===== src/rtl/game_pkg.sv =====
// game_pkg: play-area geometry, coordinate widths, sequencer states and fixed positions
// shared by the game controller, its interface and the food LFSR.
package game_pkg;

    localparam int X_W = 11;
    localparam int Y_W = 10;

    localparam int X_MIN     = 11;
    localparam int X_MAX     = 1428;
    localparam int Y_MIN     = 11;
    localparam int Y_MAX     = 888;
    localparam int FOOD_HALF = 8;

    localparam logic [15:0]    LFSR_SEED    = 16'hACE1;
    localparam logic [X_W-1:0] CHAR_RESET_X = 11'd720;
    localparam logic [Y_W-1:0] CHAR_RESET_Y = 10'd450;
    localparam logic [X_W-1:0] FOOD_RESET_X = 11'd200;
    localparam logic [Y_W-1:0] FOOD_RESET_Y = 10'd200;
    localparam logic [X_W-1:0] FALLBACK_X   = 11'd720;
    localparam logic [Y_W-1:0] FALLBACK_Y   = 10'd450;
    localparam logic [X_W-1:0] ALT_FOOD_X   = 11'd80;
    localparam logic [Y_W-1:0] ALT_FOOD_Y   = 10'd80;

    typedef enum logic [2:0] {
        IDLE,
        MOVE,
        CHECK,
        EAT,
        RELOCATE
    } state_e;

    // Two boxes touch when both centre distances are strictly below the combined reach.
    function automatic logic overlaps(input logic [X_W-1:0] ax, input logic [Y_W-1:0] ay,
                                      input logic [X_W-1:0] bx, input logic [Y_W-1:0] by,
                                      input logic [11:0] reach);
        logic [11:0] dx;
        logic [11:0] dy;
        dx = (ax > bx) ? 12'(ax - bx) : 12'(bx - ax);
        dy = (ay > by) ? 12'(ay - by) : 12'(by - ay);
        return (dx < reach) && (dy < reach);
    endfunction

endpackage


===== src/rtl/game_ctrl_if.sv =====
// game_ctrl_if: frame tick and buttons into the sequencer, registered game state out to the compositor.
interface game_ctrl_if;
    import game_pkg::*;

    logic           frame_tick;
    logic           btn_up;
    logic           btn_down;
    logic           btn_left;
    logic           btn_right;
    logic [X_W-1:0] characterPos_x;
    logic [Y_W-1:0] characterPos_y;
    logic [X_W-1:0] foodPos_x;
    logic [Y_W-1:0] foodPos_y;
    logic [7:0]     characterSize;
    logic [15:0]    score;
    logic           eat_pulse;
    logic           busy;

    modport master (
        output frame_tick, btn_up, btn_down, btn_left, btn_right,
        input  characterPos_x, characterPos_y, foodPos_x, foodPos_y,
               characterSize, score, eat_pulse, busy
    );

    modport slave (
        input  frame_tick, btn_up, btn_down, btn_left, btn_right,
        output characterPos_x, characterPos_y, foodPos_x, foodPos_y,
               characterSize, score, eat_pulse, busy
    );

endinterface


===== src/rtl/food_lfsr.sv =====
// food_lfsr: free-running 16-bit Fibonacci LFSR (taps 16,14,13,11) that seeds food placement.
module food_lfsr
    import game_pkg::*;
#(
    parameter logic [15:0] SEED = LFSR_SEED
) (
    input  logic        clk,
    input  logic        rst_n,
    output logic [15:0] lfsr_o
);

    logic [15:0] lfsr_q;
    logic [15:0] lfsr_d;

    always_comb begin
        lfsr_d = {lfsr_q[14:0], lfsr_q[15] ^ lfsr_q[13] ^ lfsr_q[12] ^ lfsr_q[10]};
    end

    always_ff @(posedge clk or negedge rst_n) begin
        if (!rst_n) begin
            lfsr_q <= SEED;
        end else begin
            lfsr_q <= lfsr_d;
        end
    end

    assign lfsr_o = lfsr_q;

endmodule


===== src/rtl/game_ctrl.sv =====
// game_ctrl: per-frame sequencer that moves the character, detects eats and relocates the food.
// Defining GAME_CTRL_WRAP_EN makes the character wrap at the play-area edges instead of clamping.
module game_ctrl
    import game_pkg::*;
#(
    parameter int STEP      = 4,
    parameter int SIZE_INIT = 16,
    parameter int SIZE_GROW = 4,
    parameter int SIZE_MAX  = 128,
    parameter int MAX_TRIES = 64
) (
    input logic        clk,
    input logic        rst_n,
    game_ctrl_if.slave gc
);

    localparam int                TRY_W     = (MAX_TRIES > 1) ? $clog2(MAX_TRIES) : 1;
    localparam logic signed [11:0] STEP_S   = 12'(STEP);
    localparam logic [X_W-1:0]    CAND_X_LO = X_W'(X_MIN + FOOD_HALF);
    localparam logic [X_W-1:0]    CAND_X_HI = X_W'(X_MAX - FOOD_HALF);
    localparam logic [Y_W-1:0]    CAND_Y_LO = Y_W'(Y_MIN + FOOD_HALF);
    localparam logic [Y_W-1:0]    CAND_Y_HI = Y_W'(Y_MAX - FOOD_HALF);

    state_e            state_q, state_d;
    logic              pending_q, pending_d;
    logic [X_W-1:0]    charX_q, charX_d, foodX_q, foodX_d;
    logic [Y_W-1:0]    charY_q, charY_d, foodY_q, foodY_d;
    logic [7:0]        size_q, size_d;
    logic [15:0]       score_q, score_d;
    logic [TRY_W-1:0]  tries_q, tries_d;
    logic              eatPulse_q, busy_q;
    logic [15:0]       lfsr;

    logic signed [11:0] halfS, posS, newS, loS, hiS, resS;
    logic [11:0]        reach;
    logic               moveAny, moveOnX, charHit, candOk, fbHit;
    logic [X_W-1:0]     candX;
    logic [Y_W-1:0]     candY;
    logic [8:0]         grownSize;

    food_lfsr #(.SEED(LFSR_SEED)) u_lfsr (
        .clk    (clk),
        .rst_n  (rst_n),
        .lfsr_o (lfsr)
    );

    // Only one axis moves per frame: vertical buttons win, then left over right.
    always_comb begin
        halfS   = 12'(size_q[7:1]);
        reach   = 12'(size_q[7:1]) + 12'(FOOD_HALF);
        moveAny = gc.btn_up || gc.btn_down || gc.btn_left || gc.btn_right;
        moveOnX = !(gc.btn_up || gc.btn_down);
        posS    = moveOnX ? 12'(charX_q) : 12'(charY_q);
        loS     = (moveOnX ? 12'(X_MIN) : 12'(Y_MIN)) + halfS;
        hiS     = (moveOnX ? 12'(X_MAX) : 12'(Y_MAX)) - halfS;
        newS    = (gc.btn_up || (moveOnX && gc.btn_left)) ? posS - STEP_S : posS + STEP_S;
        resS    = newS;
`ifdef GAME_CTRL_WRAP_EN
        if (newS < loS) begin
            resS = hiS;
        end else if (newS > hiS) begin
            resS = loS;
        end
`else
        if (newS < loS) begin
            resS = loS;
        end else if (newS > hiS) begin
            resS = hiS;
        end
`endif
        candX     = lfsr[10:0];
        candY     = lfsr[15:6];
        charHit   = overlaps(charX_q, charY_q, foodX_q, foodY_q, reach);
        candOk    = (candX >= CAND_X_LO) && (candX <= CAND_X_HI) &&
                    (candY >= CAND_Y_LO) && (candY <= CAND_Y_HI) &&
                    !overlaps(charX_q, charY_q, candX, candY, reach);
        fbHit     = overlaps(charX_q, charY_q, FALLBACK_X, FALLBACK_Y, reach);
        grownSize = 9'(size_q) + 9'(SIZE_GROW);
    end

    always_comb begin
        state_d   = state_q;
        pending_d = pending_q;
        charX_d   = charX_q;
        charY_d   = charY_q;
        foodX_d   = foodX_q;
        foodY_d   = foodY_q;
        size_d    = size_q;
        score_d   = score_q;
        tries_d   = tries_q;
        case (state_q)
            IDLE: begin
                if (gc.frame_tick || pending_q) begin
                    pending_d = 1'b0;
                    state_d   = MOVE;
                end
            end
            MOVE: begin
                if (moveAny) begin
                    if (moveOnX) begin
                        charX_d = resS[X_W-1:0];
                    end else begin
                        charY_d = resS[Y_W-1:0];
                    end
                end
                state_d = CHECK;
            end
            CHECK: begin
                state_d = charHit ? EAT : IDLE;
            end
            EAT: begin
                score_d = (score_q == 16'hFFFF) ? score_q : score_q + 16'd1;
                size_d  = (grownSize > 9'(SIZE_MAX)) ? 8'(SIZE_MAX) : grownSize[7:0];
                tries_d = '0;
                state_d = RELOCATE;
            end
            RELOCATE: begin
                if (candOk) begin
                    foodX_d = candX;
                    foodY_d = candY;
                    state_d = IDLE;
                end else if (tries_q == TRY_W'(MAX_TRIES - 1)) begin
                    foodX_d = fbHit ? ALT_FOOD_X : FALLBACK_X;
                    foodY_d = fbHit ? ALT_FOOD_Y : FALLBACK_Y;
                    state_d = IDLE;
                end else begin
                    tries_d = tries_q + 1'b1;
                end
            end
            default: begin
                state_d = IDLE;
            end
        endcase
        // Ticks that land while a sequence is running collapse into one deferred frame.
        if ((state_q != IDLE) && gc.frame_tick) begin
            pending_d = 1'b1;
        end
    end

    always_ff @(posedge clk or negedge rst_n) begin
        if (!rst_n) begin
            state_q    <= IDLE;
            pending_q  <= 1'b0;
            charX_q    <= CHAR_RESET_X;
            charY_q    <= CHAR_RESET_Y;
            foodX_q    <= FOOD_RESET_X;
            foodY_q    <= FOOD_RESET_Y;
            size_q     <= 8'(SIZE_INIT);
            score_q    <= '0;
            tries_q    <= '0;
            eatPulse_q <= 1'b0;
            busy_q     <= 1'b0;
        end else begin
            state_q    <= state_d;
            pending_q  <= pending_d;
            charX_q    <= charX_d;
            charY_q    <= charY_d;
            foodX_q    <= foodX_d;
            foodY_q    <= foodY_d;
            size_q     <= size_d;
            score_q    <= score_d;
            tries_q    <= tries_d;
            eatPulse_q <= (state_d == EAT);
            busy_q     <= (state_d != IDLE);
        end
    end

    assign gc.characterPos_x = charX_q;
    assign gc.characterPos_y = charY_q;
    assign gc.foodPos_x      = foodX_q;
    assign gc.foodPos_y      = foodY_q;
    assign gc.characterSize  = size_q;
    assign gc.score          = score_q;
    assign gc.eat_pulse      = eatPulse_q;
    assign gc.busy           = busy_q;

endmodule


===== src/flat_wrapper.sv =====
// flat-port wrapper written by rule: the top's interface ports become plain ports
module game_ctrl_flat import game_pkg::*;
#(
    parameter int STEP      = 4,
    parameter int SIZE_INIT = 16,
    parameter int SIZE_GROW = 4,
    parameter int SIZE_MAX  = 128,
    parameter int MAX_TRIES = 64
)
  (clk, rst_n, gc_frame_tick, gc_btn_up, gc_btn_down, gc_btn_left, gc_btn_right, gc_characterPos_x, gc_characterPos_y, gc_foodPos_x, gc_foodPos_y, gc_characterSize, gc_score, gc_eat_pulse, gc_busy);
  game_ctrl_if gc_i ();
  input logic clk;
  input logic rst_n;
  input wire logic [$bits(gc_i.frame_tick)-1:0] gc_frame_tick;
  input wire logic [$bits(gc_i.btn_up)-1:0] gc_btn_up;
  input wire logic [$bits(gc_i.btn_down)-1:0] gc_btn_down;
  input wire logic [$bits(gc_i.btn_left)-1:0] gc_btn_left;
  input wire logic [$bits(gc_i.btn_right)-1:0] gc_btn_right;
  output wire logic [$bits(gc_i.characterPos_x)-1:0] gc_characterPos_x;
  output wire logic [$bits(gc_i.characterPos_y)-1:0] gc_characterPos_y;
  output wire logic [$bits(gc_i.foodPos_x)-1:0] gc_foodPos_x;
  output wire logic [$bits(gc_i.foodPos_y)-1:0] gc_foodPos_y;
  output wire logic [$bits(gc_i.characterSize)-1:0] gc_characterSize;
  output wire logic [$bits(gc_i.score)-1:0] gc_score;
  output wire logic [$bits(gc_i.eat_pulse)-1:0] gc_eat_pulse;
  output wire logic [$bits(gc_i.busy)-1:0] gc_busy;
  assign gc_i.frame_tick = gc_frame_tick;
  assign gc_i.btn_up = gc_btn_up;
  assign gc_i.btn_down = gc_btn_down;
  assign gc_i.btn_left = gc_btn_left;
  assign gc_i.btn_right = gc_btn_right;
  assign gc_characterPos_x = gc_i.characterPos_x;
  assign gc_characterPos_y = gc_i.characterPos_y;
  assign gc_foodPos_x = gc_i.foodPos_x;
  assign gc_foodPos_y = gc_i.foodPos_y;
  assign gc_characterSize = gc_i.characterSize;
  assign gc_score = gc_i.score;
  assign gc_eat_pulse = gc_i.eat_pulse;
  assign gc_busy = gc_i.busy;
  game_ctrl #(.STEP(STEP), .SIZE_INIT(SIZE_INIT), .SIZE_GROW(SIZE_GROW), .SIZE_MAX(SIZE_MAX), .MAX_TRIES(MAX_TRIES)) u_core (.clk(clk), .rst_n(rst_n), .gc(gc_i));
endmodule

===== config.mk =====
export PLATFORM = ihp-sg13g2
export DESIGN_NAME = game_ctrl_flat
export DESIGN_NICKNAME = d
export VERILOG_FILES = /design/src/rtl/game_pkg.sv /design/src/rtl/game_ctrl_if.sv /design/src/rtl/food_lfsr.sv /design/src/rtl/game_ctrl.sv /design/src/flat_wrapper.sv
export SDC_FILE = /design/constraint.sdc
export NUM_CORES = 1
export LEC_CHECK = 0
export BUFFER_PORTS_ARGS = -buffer_cell sg13g2_buf_4
export CAP_MARGIN = 20
export CORE_AREA = 20 20 279 153
export DETAILED_ROUTE_END_ITERATION = 6
export DIE_AREA = 0 0 299 173
export HOLD_SLACK_MARGIN = 0.08
export PLACE_DENSITY = 0.84
export REMOVE_ABC_BUFFERS = 1
export SYNTH_ARGS = -nofsm -noshare
export SYNTH_HDL_FRONTEND = slang
export SYNTH_SLANG_ARGS = --single-unit

===== constraint.sdc =====
create_clock -name clk -period 4.2 [get_ports clk]
set_input_delay 0.63 -clock clk [delete_from_list [all_inputs] [get_ports clk]]
set_output_delay 0.63 -clock clk [all_outputs]
set_load 0.05 [all_outputs]

# Word level (Yosys, flattened, before mapping)
# Cells that the tools add are included.
# Widths: inputs -> output; s select.
# totals
reg_bits	94
input_bits	7
output_inout_bits	68
elab_cells	123
# classes
n_addsub	20
n_lt_le_gt_ge	19
n_eq_ne	9
muxes	29
bitwise_logic	5
n_reduce_logical	29
# op_table
cell	count
$mux 12	7
$lt 12x12->1	6
$mux 11	6
$sub 11x11->12	4
$sub 10x10->11	4
$mux 10	3
$gt 11x11->1	2
$gt 10x10->1	2
$add 16x1->16 const B	1
$eq 16x16->1 const B	1
$pmux 3 s5	1
$add 12x4->12 const B	1
$gt 12x12->1	1
$lt 12x9->1	1
$mux 6	2
$pmux 6 s2	1
$sub 10x11->12 const A	1
$sub 11x10->12 const B	1
$sub 11x7->12	1
$sub 12x4->12 const B	1
$ge 11x5->1 const B	1
$gt 11x10->1 const B	1
$le 11x11->1 const B	1
$sub 10x9->11 const B	1
29 further kinds	60

# Logic depth before layout (Yosys ltp)
# Gate-level depths: netlist of the first run.
# logic_depth
word_depth	9
depth_mapped	23
depth_no_buf	14

# Hierarchy
# Synthesis of the first run repeated with hierarchy kept, for this count alone.
# unflattened
cells_unflattened	1689
hier_area_um2	20713.7
# modules_own_cells
mod	n_inst	cells_each	area_each_um2	seq_area_each_um2
game_ctrl	1	1643	19712.2	3674.2
food_lfsr	1	46	1001.5	783.8

# Worst setup path before layout of the first run
# No wires, ideal clock.
# synth_timing
kind	input to register
from	in gc_btn_up
to	reg u_core.charY_q[7], in the netlist u_core.gc.characterPos_y[7]
setup_time_ps	132
arrival_ps	2736
required_ps	4068
slack_ps	1332
stages	23
path_buffers	9
cell_sequence	buf_4 or2_1 buf_4 a21o_1 buf_1 a221oi_1 or3_1 buf_1 and2_1 buf_4 a221oi_1 or3_1 buf_1 nor3_1 or4_1 buf_1 a21oi_1 or2_1 buf_2 buf_8 mux2_1 a22oi_1 o21ai_1
# synth_between
elab_chain_len	8
word_cells_on_any_way	17
cone_classes	3 x add/sub; 2 x order compare; 5 x mux; 7 x reduce/logical
# synth_lines
element	line_no	rtl
start: declaration	flat_wrapper.sv:15	input wire logic [$bits(gc_i.btn_up)-1:0] gc_btn_up;
branches (longest 8 deep; another with $add 12x4->12)	--	
end signal: assignment	game_ctrl.sv:157	charY_q <= charY_d;
end: declaration	game_ctrl.sv:27	logic [Y_W-1:0] charY_q, charY_d, foodY_q, foodY_d;
# Several ways; the timed one is not identified.
# A chain may end at the register's enable or synchronous reset.

# Final worst setup path of the first run
# layout_timing
from	reg u_core.charY_q[1], in the netlist u_core.gc.characterPos_y[1]
to	reg u_core.state_q[1]
# layout_between
elab_chain_len	8
word_cells_on_any_way	17
cone_classes	4 x add/sub; 4 x order compare; 5 x mux; 4 x reduce/logical
# layout_lines
element	line_no	rtl
$sub 10x10->11 / $gt 10x10->1 (equally long branches)	game_pkg.sv:39	dy = (ay > by) ? 12'(ay - by) : 12'(by - ay);
$mux 12	game_pkg.sv:39	
$lt 12x12->1	game_pkg.sv:40	return (dx < reach) && (dy < reach);
$logic_and 1x1->1	game_pkg.sv:40	
$logic_not 1->1	game_ctrl.sv:76	!overlaps(charX_q, charY_q, candX, candY, reach);
$logic_and 1x1->1	game_ctrl.sv:75	(candY >= CAND_Y_LO) && (candY <= CAND_Y_HI) &&
$mux 3	game_ctrl.sv:118	if (candOk) begin
$pmux 3 s5 *	game_ctrl.sv:91	case (state_q)
via u_core.state_d[1]	game_ctrl.sv:24	state_e state_q, state_d;
end signal: assignment	game_ctrl.sv:154	state_q <= state_d;
end: declaration	game_ctrl.sv:24	
# The timed path passes the listed nets; every way through them passes the cells marked *.

==> flow_summary_export.csv, run 1 <==
group,metric,value,unit
status,status,"complete, but fails checks",
status,violations,"fanout limit",
route,drc_errors,0,
final_layout,final_nets,1644,
setup_path,rr_worst_depth,18,
route,drtPass1Iterations,5,
power,p_clk_share,10.8,%
yosys,synthCells,1626,
clock_network,cts_setup_buffers,0,
route,wl_metal3,22800,um
clock_network,clk_pin_slew_worst_paths,0.03,ns
floorplanning,initial_utilization,60.0,%
timing,fin_tns_setup,0,ns
floorplanning,ioPinCount,75,
final_layout,diodes,0,
power,seqPwrFrac,22.3,%
hold_path,holdPathStages,0,
power,intPower,4.11,mW
clock_network,clockBufferDepth,2,
route,drt-total-wl,51600,um
route,ant_nets,0,
setup_path,cp.required,4.38,ns
yosys,yosysUniqueCellTypes,41,
timing,slew_violations,0,
hold_path,hold_class,"flip-flop to flip-flop",
clock_network,clock-sinks,91,
route,wl_metal2,22900,um
floorplanning,fp.dieW,299,um
clock_network,cts_resized,0,
clock_network,tritoncts,"built",
final_layout,drive_above_1_share,6.83,%
route,route.vias.total,12158,
hold_path,hp-start,"u_core.u_lfsr.lfsr_o[6]",
floorplanning,die_h,173,um
yosys,ys.flop_type,"dfrbpq_1",
yosys,ys_seq_area_share,22.3,%
yosys,synth_seq_cells,91,
global_route,grt_first_pass_wirelength,78100,um
timing,setup-violations-final,0,
power,leakage,921,nW
timing,timing.final.crit_share,84.8,%
power,switchingPower,3.96,mW
clock_network,clk_latency,0.30,ns
yosys,synth.avg_cell_area,12.3,um^2
power,vdd_drop_max,8030,uV
power,power,8.07,mW
timing,rsz0062_at_grt,"no",
global_route,gr-total-overflow,0,
global_route,antenna_found_initial,0,
final_layout,mostFrequentLayoutCells,"o21ai_1, nand2_1, buf_1",
final_layout,final_common_cell,"o21ai_1",
setup_path,reg2reg_to,"u_core.state_q[1]",
setup_path,cp_data_arrival_time,3.74,ns
timing,whs,0.233,ns
timing,layout_setup_ws,0.640,ns
route,drt-vias-per-instance,7.41,
setup_path,r2r_start,"u_core.gc.characterPos_y[1]",
power,power.density,393,nW/um^2
setup_path,cp_max_fo,8,
setup_path,worstSetupStartpointType,"flip-flop",
setup_path,worstSetupEndpointType,"flip-flop",
floorplanning,dieArea,51700,um^2
final_layout,num-fill-cells,1749,
timing,post-route-min-period,3.56,ns
timing,finalClockSkew,0.00869,ns
floorplanning,fp.coreArea,33300,um^2
setup_path,ff2ff_setup_slack,0.64,ns
hold_path,whs_endpoint,"u_core.u_lfsr.lfsr_o[7]",
route,dr.first_iter.drc_count,1263,
yosys,netlist_area,20000,um^2
global_route,grt_max_degree,17,
placed_design,hpwl,42000,um
power,switching_share,49.1,%
clock_network,ctsHoldBuffers,0,
placed_design,port_buffers,72,
clock_network,numCtsBuffers,17,
route,wl_per_cell,31.5,um
global_route,grt_use_total,12.7,%
timing,worst_slew_pin_slew,0.702,ns
setup_path,critical_path_class,"flip-flop to flip-flop",
final_layout,syn2layout_area_growth,2.78,%
global_route,grt_pass1_vias,11038,
timing,finalHoldViolCount,0,
placed_design,post-place-ws,0.836,ns
clock_network,htree_levels,4,
timing,max_slew_margin,72.0,%
yosys,synth_warnings,1,
route,dr_wl_metal4,5400,um
power,pwr-share-comb,66.9,%
placed_design,place.gp.congestion,0.611,
final_layout,final_util,61.7,%
run,cap_violations,0,
floorplanning,nWellTaps,0,
clock_network,cts-root-buf,"buf_8",
timing,fmax,0.281,GHz
timing,drv_fanout,1,
floorplanning,num_rows,34,
state kept, by name (all words and copies together), names as in the netlist:
register,count
u_core.gc.characterSize,6
u_core.pending_q,1
u_core.u_lfsr.lfsr_o,16
u_core.gc.score,16
u_core.gc.characterPos_x,11
u_core.gc.characterPos_y,10
u_core.tries_q,6
u_core.gc.foodPos_y,10
u_core.gc.eat_pulse,1
u_core.state_q,3
u_core.gc.busy,1
u_core.gc.foodPos_x,10
critical path: stages (launching register included):
cell and delay, ns:
dfrbpq_1 0.30, buf_1 0.21, buf_1 0.19, xor2_1 0.32, nand2b_1 0.11, nor4_1 0.22
a221oi_1 0.20, buf_1 0.18, buf_1 0.16, nand2b_1 0.11, a221oi_1 0.23, o21ai_1 0.10
and2_1 0.10, nor2_1 0.10, o21ai_1 0.08, and4_1 0.15, nor3_1 0.23, and4_1 0.32
or2_1 0.12
metrics by stage:
stage | instances | area [um^2]
2_1_floorplan | 1425 | 17800
3_3_place_gp | 1618 | 19700
3_5_place_dp | 1618 | 19700
4_1_cts | 1640 | 20500
5_1_grt | 1640 | 20500
6_report | 1640 | 20500
how the worst max path moves through the flow:
| stage | slack, ns | depth (start not counted) | endpoint | start |
|---|---|---|---|---|
| 2_1_floorplan | 1.27 | 14 | u_core.gc.characterPos_x[1] | gc_btn_down |
| 3_3_place_gp | 0.95 | 18 | u_core.gc.characterPos_y[7] | gc_btn_up |
| 3_5_place_dp | 0.84 | 18 | u_core.gc.characterPos_x[7] | gc_btn_up |
| 4_1_cts | 0.84 | 18 | u_core.state_q[0] | u_core.gc.characterPos_y[1] |
| 5_1_grt | 0.48 | 18 | u_core.state_q[0] | u_core.gc.characterPos_y[1] |
| 6_report | 0.64 | 18 | u_core.state_q[1] | u_core.gc.characterPos_y[1] |
cell type report:
class / count / area [um^2] / share of cell area, %
tie: 2 / 14.5 / 0.0708
clock inverter: 5 / 27.2 / 0.133
timing repair buffer: 193 / 1920 / 9.37
clock buffer: 17 / 749 / 3.65
multi-input combinational: 1258 / 12900 / 63.0
inverter: 74 / 410 / 2.00
sequential: 91 / 4460 / 21.7
power by group through the flow:
stage                     sequential [mW]  combinational [mW]  clock (mW)
after floorplan                      2.06                3.37           0
after global placement               1.79                5.04           0
after detailed placement             1.80                5.21           0
after CTS                            1.79                5.23       0.879
after global routing                 1.83                5.77       0.909
final                                1.80                5.40       0.869
per-layer routing:
metal / global-route usage (%) / vias up / part of all wire [%]
Metal2: 30.5 / 5599 / 44
Metal5: 0.198 / - / 0.98
Metal3: 20.1 / 903 / 44
Metal4: 1.36 / 44 / 10
Metal1: - / 5612 / -
cell usage after synthesis (3+ instances only):
cell,number,area [um^2]
a21o_1,41,521
a21oi_1,98,889
a21oi_2,6,87.1
a221oi_1,45,653
a22oi_1,27,293
and2_1,57,517
and3_1,13,165
and4_1,8,116
buf_1,98,711
buf_2,54,490
buf_4,30,435
buf_8,18,425
dfrbpq_1,91,4460
inv_1,72,392
mux2_1,59,1070
nand2_1,163,1180
nand2b_1,60,544
nand2b_2,3,43.5
nand3_1,62,562
nand3b_1,10,127
nand4_1,23,250
nor2_1,107,777
nor2b_1,42,381
nor3_1,56,508
nor4_1,22,240
nor4_2,3,65.3
o21ai_1,180,1630
or2_1,29,263
or3_1,21,267
or4_1,7,102
xnor2_1,75,1090
xor2_1,32,464
cells by family (layout without fill, tap and decap cells):
kind of cell / count (synthesis) / count (layout) / synth area share [%]
xor+xnor: 107 / 107 / 7.78
mux: 60 / 60 / 5.46
compound gates: 397 / 397 / 20.4
buf+inv: 276 / 289 / 12.8
simple gates: 694 / 694 / 31.1
other cells: 1 / 2 / 0.0364
flops: 91 / 91 / 22.3
(Power assumes the default switching activity.)
==> inputs of run 2 (changes only) <==
--- a/config.mk
+++ b/config.mk
@@ -5,11 +5,12 @@
 export SDC_FILE = /design/constraint.sdc
 export NUM_CORES = 1
 export LEC_CHECK = 0
+export ABC_AREA = 1
 export BUFFER_PORTS_ARGS = -buffer_cell sg13g2_buf_4
 export CAP_MARGIN = 20
-export CORE_AREA = 20 20 279 153
+export CORE_AREA = 20 20 264 146
 export DETAILED_ROUTE_END_ITERATION = 6
-export DIE_AREA = 0 0 299 173
+export DIE_AREA = 0 0 284 166
 export HOLD_SLACK_MARGIN = 0.08
 export PLACE_DENSITY = 0.84
 export REMOVE_ABC_BUFFERS = 1
==> constraint.sdc (replaced) <==
create_clock -name clk -period 3.24 [get_ports clk]
set_input_delay 0.486 -clock clk [delete_from_list [all_inputs] [get_ports clk]]
set_output_delay 0.486 -clock clk [all_outputs]
set_load 0.05 [all_outputs]
==> run 2 against run 1 <==
Effect of this change:
- the run still ends with fanout limit unresolved
- flip-flop and latch count did not move
- sequential power is 28% higher
- first-iteration DRC count down 33%
- fmax grew 20%
- clock skew rose by 0.0048 ns
==> flow_summary_export.csv, run 2 <==
group,metric,value,unit
setup_path,path_common_cell,"nand2_2",
final_layout,num-fill-cells,1660,
timing,drv_fanout,1,
setup_path,critPathMaxStageDelay,0.29,ns
final_layout,syn2layout_area_growth,9.35,%
yosys,synthTopCellsByArea,"dfrbpq_1, nand2_1, nor2_1",
timing,setup-violations-final,0,
route,wl_metal3,18000,um
clock_network,tritoncts,"built",
timing,finalHoldViolCount,0,
floorplanning,num_rows,32,
placed_design,post-place-ws,0.0651,ns
yosys,ys_seq_area_share,26.6,%
yosys,synth_compound_area_share,12.9,%
setup_path,worstSetupStartpointType,"flip-flop",
yosys,synth_top_area_cell,"dfrbpq_1",
global_route,grt_first_pass_wirelength,64900,um
placed_design,port_buffers,72,
route,drtPass1Iterations,5,
yosys,yosys-top-cells-count,"nand2_1, inv_1, nor2_1",
final_layout,diodes,0,
power,leakage,785,nW
clock_network,ctsHoldBuffers,0,
setup_path,critical_path.slowest_cell,"dfrbpq_1",
yosys,synth_seq_cells,91,
yosys,ys.flop_type,"dfrbpq_1",
yosys,netlist_area,16800,um^2
clock_network,clockBufferDepth,2,
global_route,grt_pass1_vias,9682,
status,status,"complete, but fails checks",
global_route,grt_use_total,11.5,%
final_layout,final_nets,1645,
setup_path,worstSetupEndpointType,"flip-flop",
yosys,yosysUniqueCellTypes,33,
global_route,grt_max_degree,17,
clock_network,cts-root-buf,"buf_8",
timing,fmax,0.338,GHz
setup_path,cp.required,3.42,ns
route,drt-vias-per-instance,6.39,
yosys,synth-xor-area-share,6.40,%
timing,max_slew_margin,83.6,%
final_layout,mostFrequentLayoutCells,"nand2_1, inv_1, nor2_1",
setup_path,cp_max_fo,8,
placed_design,place.gp.congestion,0.553,
floorplanning,dieArea,47100,um^2
yosys,yosys.area_share.simple,42.4,%
route,drc_errors,0,
power,power.density,507,nW/um^2
yosys,synthCells,1536,
clock_network,clock-sinks,91,
status,violations,"fanout limit",
route,dr_wl_metal4,3300,um
route,wl_metal2,19700,um
route,dr.first_iter.drc_count,846,
placed_design,hpwl,34400,um
yosys,synth.top_cell.area_share,26.6,%
floorplanning,fp.coreArea,29500,um^2
clock_network,htree_levels,4,
global_route,gr-total-overflow,0,
floorplanning,nWellTaps,0,
hold_path,hold_class,"flip-flop to flip-flop",
route,drt-total-wl,41700,um
floorplanning,die_h,166,um
setup_path,cp_data_arrival_time,3.13,ns
timing,fin_tns_setup,0,ns
final_layout,multi_input_area,10400,um^2
clock_network,clk_pin_slew_worst_paths,0.03,ns
final_layout,drive_above_1_share,11.0,%
route,top_layer,"Metal5",
floorplanning,ioPinCount,75,
clock_network,numCtsBuffers,17,
route,wl_per_cell,25.4,um
yosys,synth.most_common_cell,"nand2_1",
timing,timing.final.crit_share,91.2,%
final_layout,final-seq-area,4470,um^2
timing,post-route-min-period,2.96,ns
floorplanning,fp.dieW,284,um
floorplanning,initial_utilization,56.9,%
power,power,9.31,mW
power,vdd_drop_max,22500,uV
timing,slew_violations,0,
yosys,synth.avg_cell_area,10.9,um^2
route,ant_nets,0,
timing,rsz0062_at_grt,"no",
yosys,synth_comb_area_leader,"simple AND/OR/NAND/NOR gates",
yosys,synthMuxAreaShare,0,%
final_layout,final_common_cell,"nand2_1",
route,route.vias.total,10479,
setup_path,critical_path_class,"flip-flop to flip-flop",
timing,worst_slew_pin_slew,0.411,ns
global_route,antenna_found_initial,0,
clock_network,clk_latency,0.30,ns
run,cap_violations,0,
yosys,synth_warnings,1,
timing,layout_setup_ws,0.284,ns
timing,finalClockSkew,0.0135,ns
-- run 2: cell types whose count changed in the layout (fill, tap and decap cells not counted), moves of 24 or more --
cell      delta
inv_1      +130
a21o_1      -29
nand2_2     +48
o21ai_1     -73
and2_1      -49
nor3_1      -33
nand3_1     +61
or2_1       -26
buf_1       -65
a221oi_1    -38
mux2_1      -59
a21oi_1     -24
nor2_1      +85
nand2_1    +206
-- run 2: worst paths after layout --
check                                             from  slack, ns  depth (start not counted)                     endpoint
setup / recovery           u_core.gc.characterPos_y[0]       0.28                         28       u_core.gc.foodPos_x[4]
hold / removal                 u_core.u_lfsr.lfsr_o[5]       0.25                          0      u_core.u_lfsr.lfsr_o[6]
setup reg to reg           u_core.gc.characterPos_y[0]       0.28                         28       u_core.gc.foodPos_x[4]
hold reg to reg                u_core.u_lfsr.lfsr_o[5]       0.25                          0      u_core.u_lfsr.lfsr_o[6]
max in group asynchronous                        rst_n       2.02                          4       u_core.gc.foodPos_x[2]
min in group asynchronous                        rst_n       0.42                          1  u_core.gc.characterPos_y[6]
-- run 2: logic make-up after synthesis --
logic type	count (synthesis)
and+or+nand+nor	875
AOI/OAI and AO/OA	224
DFF	91
other	1
xor gates and xnor gates	74
buffers and inverters	271
-- run 2: final cells by class --
class	count	area share (%)
Clock buffer	17	4.08
Multi-Input combinational cell	1173	56.4
Tie cell	2	0.0791
Timing Repair Buffer	134	8.20
Clock inverter	5	0.148
Inverter	219	6.74
Sequential cell	91	24.3
-- run 2: repair_timing --
action	4_1_cts	5_1_grt
resized for setup	0	8
setup buffers	0	2
endpoints found under the hold margin	0	0
endpoints found under the setup margin	0	26
-- run 2: per-layer routing --
| metal | track usage, % | up-vias |
|---|---|---|
| Metal5 | 0.493 | - |
| Metal4 | 0.601 | 32 |
| Metal3 | 18.0 | 583 |
| Metal2 | 28.0 | 4722 |
| Metal1 | - | 5142 |
-- run 2: power breakdown --
group,internal [mW],switching [mW]
Sequential,1.94,0.373
Combinational,2.04,3.85
Clock,0.743,0.370
Total,4.72,4.59
-- run 2: through the flow --
stage | instances | utilization [%] | area [um^2] | hold WS [ns]
floorplan | 1485 | - | 16100 | 0.222
global placement | 1617 | 59.5 | 17500 | 0.233
detailed placement | 1617 | 59.5 | 17500 | 0.239
CTS | 1639 | 62.1 | 18300 | 0.248
global route | 1641 | 62.2 | 18400 | 0.267
finish | 1641 | 62.2 | 18400 | 0.248
-- run 2: worst max-delay path: cells and delay by family, from the launching register on --
kind | cells | cell delay (ns)
compound gates | 2 | 0.27
buf+inv | 3 | 0.49
flops | 1 | 0.29
simple gates | 23 | 1.80
==> inputs of run 3 (changes only) <==
--- a/config.mk
+++ b/config.mk
@@ -8,11 +8,11 @@
 export ABC_AREA = 1
 export BUFFER_PORTS_ARGS = -buffer_cell sg13g2_buf_4
 export CAP_MARGIN = 20
-export CORE_AREA = 20 20 264 146
+export CORE_AREA = 20 20 311 169
+export CTS_BUF_LIST = sg13g2_buf_4 sg13g2_buf_8
 export DETAILED_ROUTE_END_ITERATION = 6
-export DIE_AREA = 0 0 284 166
-export HOLD_SLACK_MARGIN = 0.08
-export PLACE_DENSITY = 0.84
+export DIE_AREA = 0 0 331 189
+export PLACE_DENSITY = 0.64
 export REMOVE_ABC_BUFFERS = 1
 export SYNTH_ARGS = -nofsm -noshare
 export SYNTH_HDL_FRONTEND = slang
==> run 3 against run 2 <==
Effect of this change:
- the run still ends with fanout limit unresolved
- critical path type unchanged
- non-clock buffer count rose by 5
- core utilization fell by 19 points
- combinational power rose by 0.8%
- cell count rose by 0.30%
- largest power group unchanged
- critical path depth rose by 3
==> flow_summary_export.csv, run 3 (synthesis results as in run 2) <==
group,metric,value,unit
status,status,"complete, but fails checks",
status,violations,"fanout limit",
placed_design,port_buffers,72,
clock_network,clk_latency,0.24,ns
setup_path,worstSetupStartpointType,"flip-flop",
setup_path,cp_max_fo,8,
power,leakage,1530,nW
timing,worst_slew_pin_slew,0.489,ns
timing,fin_tns_setup,0,ns
floorplanning,nWellTaps,0,
clock_network,htree_levels,4,
global_route,grt_pass1_vias,9683,
global_route,grt_use_total,8.82,%
final_layout,num-fill-cells,2760,
clock_network,clockBufferDepth,2,
timing,whs,0.252,ns
route,drt-vias-per-instance,5.98,
timing,finalHoldViolCount,0,
setup_path,worstSetupEndpointType,"flip-flop",
floorplanning,initial_utilization,40.2,%
setup_path,ff2ff_setup_slack,0.35,ns
setup_path,reg2reg_to,"u_core.gc.foodPos_x[4]",
clock_network,ctsHoldBuffers,0,
hold_path,hp-start,"u_core.u_lfsr.lfsr_o[5]",
placed_design,hpwl,35400,um
hold_path,hold_class,"flip-flop to flip-flop",
clock_network,clock-sinks,91,
clock_network,cts_resized,0,
timing,layout_setup_ws,0.355,ns
global_route,antenna_found_initial,0,
power,vdd_drop_max,12400,uV
hold_path,whs_endpoint,"u_core.u_lfsr.lfsr_o[6]",
clock_network,tritoncts,"built",
placed_design,post-place-ws,0.245,ns
global_route,grt_first_pass_wirelength,64600,um
setup_path,path_common_cell,"nand2_2",
clock_network,cts-root-buf,"buf_8",
route,route.vias.total,9835,
placed_design,place.gp.congestion,0.512,
power,power.density,492,nW/um^2
floorplanning,fp.dieW,331,um
floorplanning,ioPinCount,75,
final_layout,diodes,0,
clock_network,numCtsBuffers,17,
setup_path,critPathMaxStageDelay,0.33,ns
floorplanning,dieArea,62600,um^2
setup_path,cp_data_arrival_time,3.00,ns
route,wl_metal3,20500,um
final_layout,final_nets,1650,
setup_path,r2r_start,"u_core.gc.characterPos_x[2]",
route,wl_metal2,20000,um
clock_network,cts_setup_buffers,0,
route,dr_wl_metal4,1330,um
hold_path,holdPathStages,0,
timing,max_slew_margin,80.5,%
route,top_layer,"Metal5",
run,cap_violations,0,
final_layout,final_common_cell,"nand2_1",
timing,fmax,0.347,GHz
setup_path,cp.required,3.35,ns
route,ant_nets,0,
route,drt-total-wl,41900,um
timing,drv_fanout,1,
final_layout,final-seq-area,4460,um^2
setup_path,critical_path_class,"flip-flop to flip-flop",
floorplanning,num_rows,38,
timing,finalClockSkew,0.0107,ns
global_route,gr-total-overflow,0,
final_layout,drive_above_1_share,10.5,%
timing,timing.final.crit_share,89.1,%
floorplanning,die_h,189,um
setup_path,rr_worst_depth,31,
route,drtPass1Iterations,4,
route,wl_per_cell,25.5,um
clock_network,clk_pin_slew_worst_paths,0.04,ns
global_route,grt_max_degree,17,
timing,post-route-min-period,2.89,ns
timing,setup-violations-final,0,
route,dr.first_iter.drc_count,497,
final_layout,multi_input_area,10400,um^2
route,drc_errors,0,
final_layout,mostFrequentLayoutCells,"nand2_1, inv_1, nor2_1",
final_layout,syn2layout_area_growth,7.49,%
timing,rsz0062_at_grt,"no",
floorplanning,fp.coreArea,41700,um^2
timing,slew_violations,0,
setup_path,critical_path.slowest_cell,"dfrbpq_1",
## run 3: cell count changes in the layout (fill, tap and decap cells not counted), sizes merged
cell / change
buf: +5
## run 3: worst max-delay path by stage
stage / slack [ns] / cells past startpoint / startpoint / to
6_report: 0.35 / 31 / u_core.gc.characterPos_x[2] / u_core.gc.foodPos_x[4]
5_1_grt: 0.02 / 28 / u_core.gc.characterPos_x[3] / u_core.tries_q[1]
4_1_cts: 0.39 / 31 / u_core.gc.characterPos_x[3] / u_core.gc.foodPos_x[4]
3_5_place_dp: 0.25 / 25 / gc_btn_down / u_core.gc.characterPos_y[7]
3_3_place_gp: 0.26 / 25 / gc_btn_down / u_core.gc.characterPos_x[3]
2_1_floorplan: 0.35 / 21 / gc_btn_down / u_core.gc.characterPos_y[4]
## run 3: layer usage
metal   vias up  GRT usage [%]
Metal5        -              0
Metal2     4420           19.7
Metal4        6              0
Metal3      254           15.9
Metal1     5155              -
## run 3: critical path: cells and delay by family (launching register included)
kind	cells	cell delay [ns]
buffers and inverters	4	0.52
AND/OR/NAND/NOR	25	1.66
XOR/XNOR	1	0.13
AO/OA/AOI/OAI	1	0.11
flip-flops	1	0.33
## run 3: power breakdown
part	total [mW]	internal [mW]	switching, mW
combinational	5.94	2.05	3.88
clock	0.700	0.387	0.312
sequential	2.25	1.93	0.318
total	8.88	4.37	4.51
## run 3: final cells by class
| cell class | instances | share of cell area [%] |
|---|---|---|
| clock buffer | 17 | 2.22 |
| clock inverter | 5 | 0.151 |
| inverter | 219 | 6.85 |
| multi-input combinational | 1173 | 57.4 |
| sequential | 91 | 24.7 |
| tie | 2 | 0.0804 |
| timing repair buffer | 139 | 8.62 |
## run 3: metrics by stage
step                instances  area, um^2  total power, mW  utilization, %
floorplan                1485       16100             6.39               -
global placement         1624       17600             8.10            42.2
detailed placement       1624       17600             8.09            42.2
CTS                      1646       18000             8.82            43.3
global route             1646       18000             9.62            43.3
finish                   1646       18000             8.88            43.3
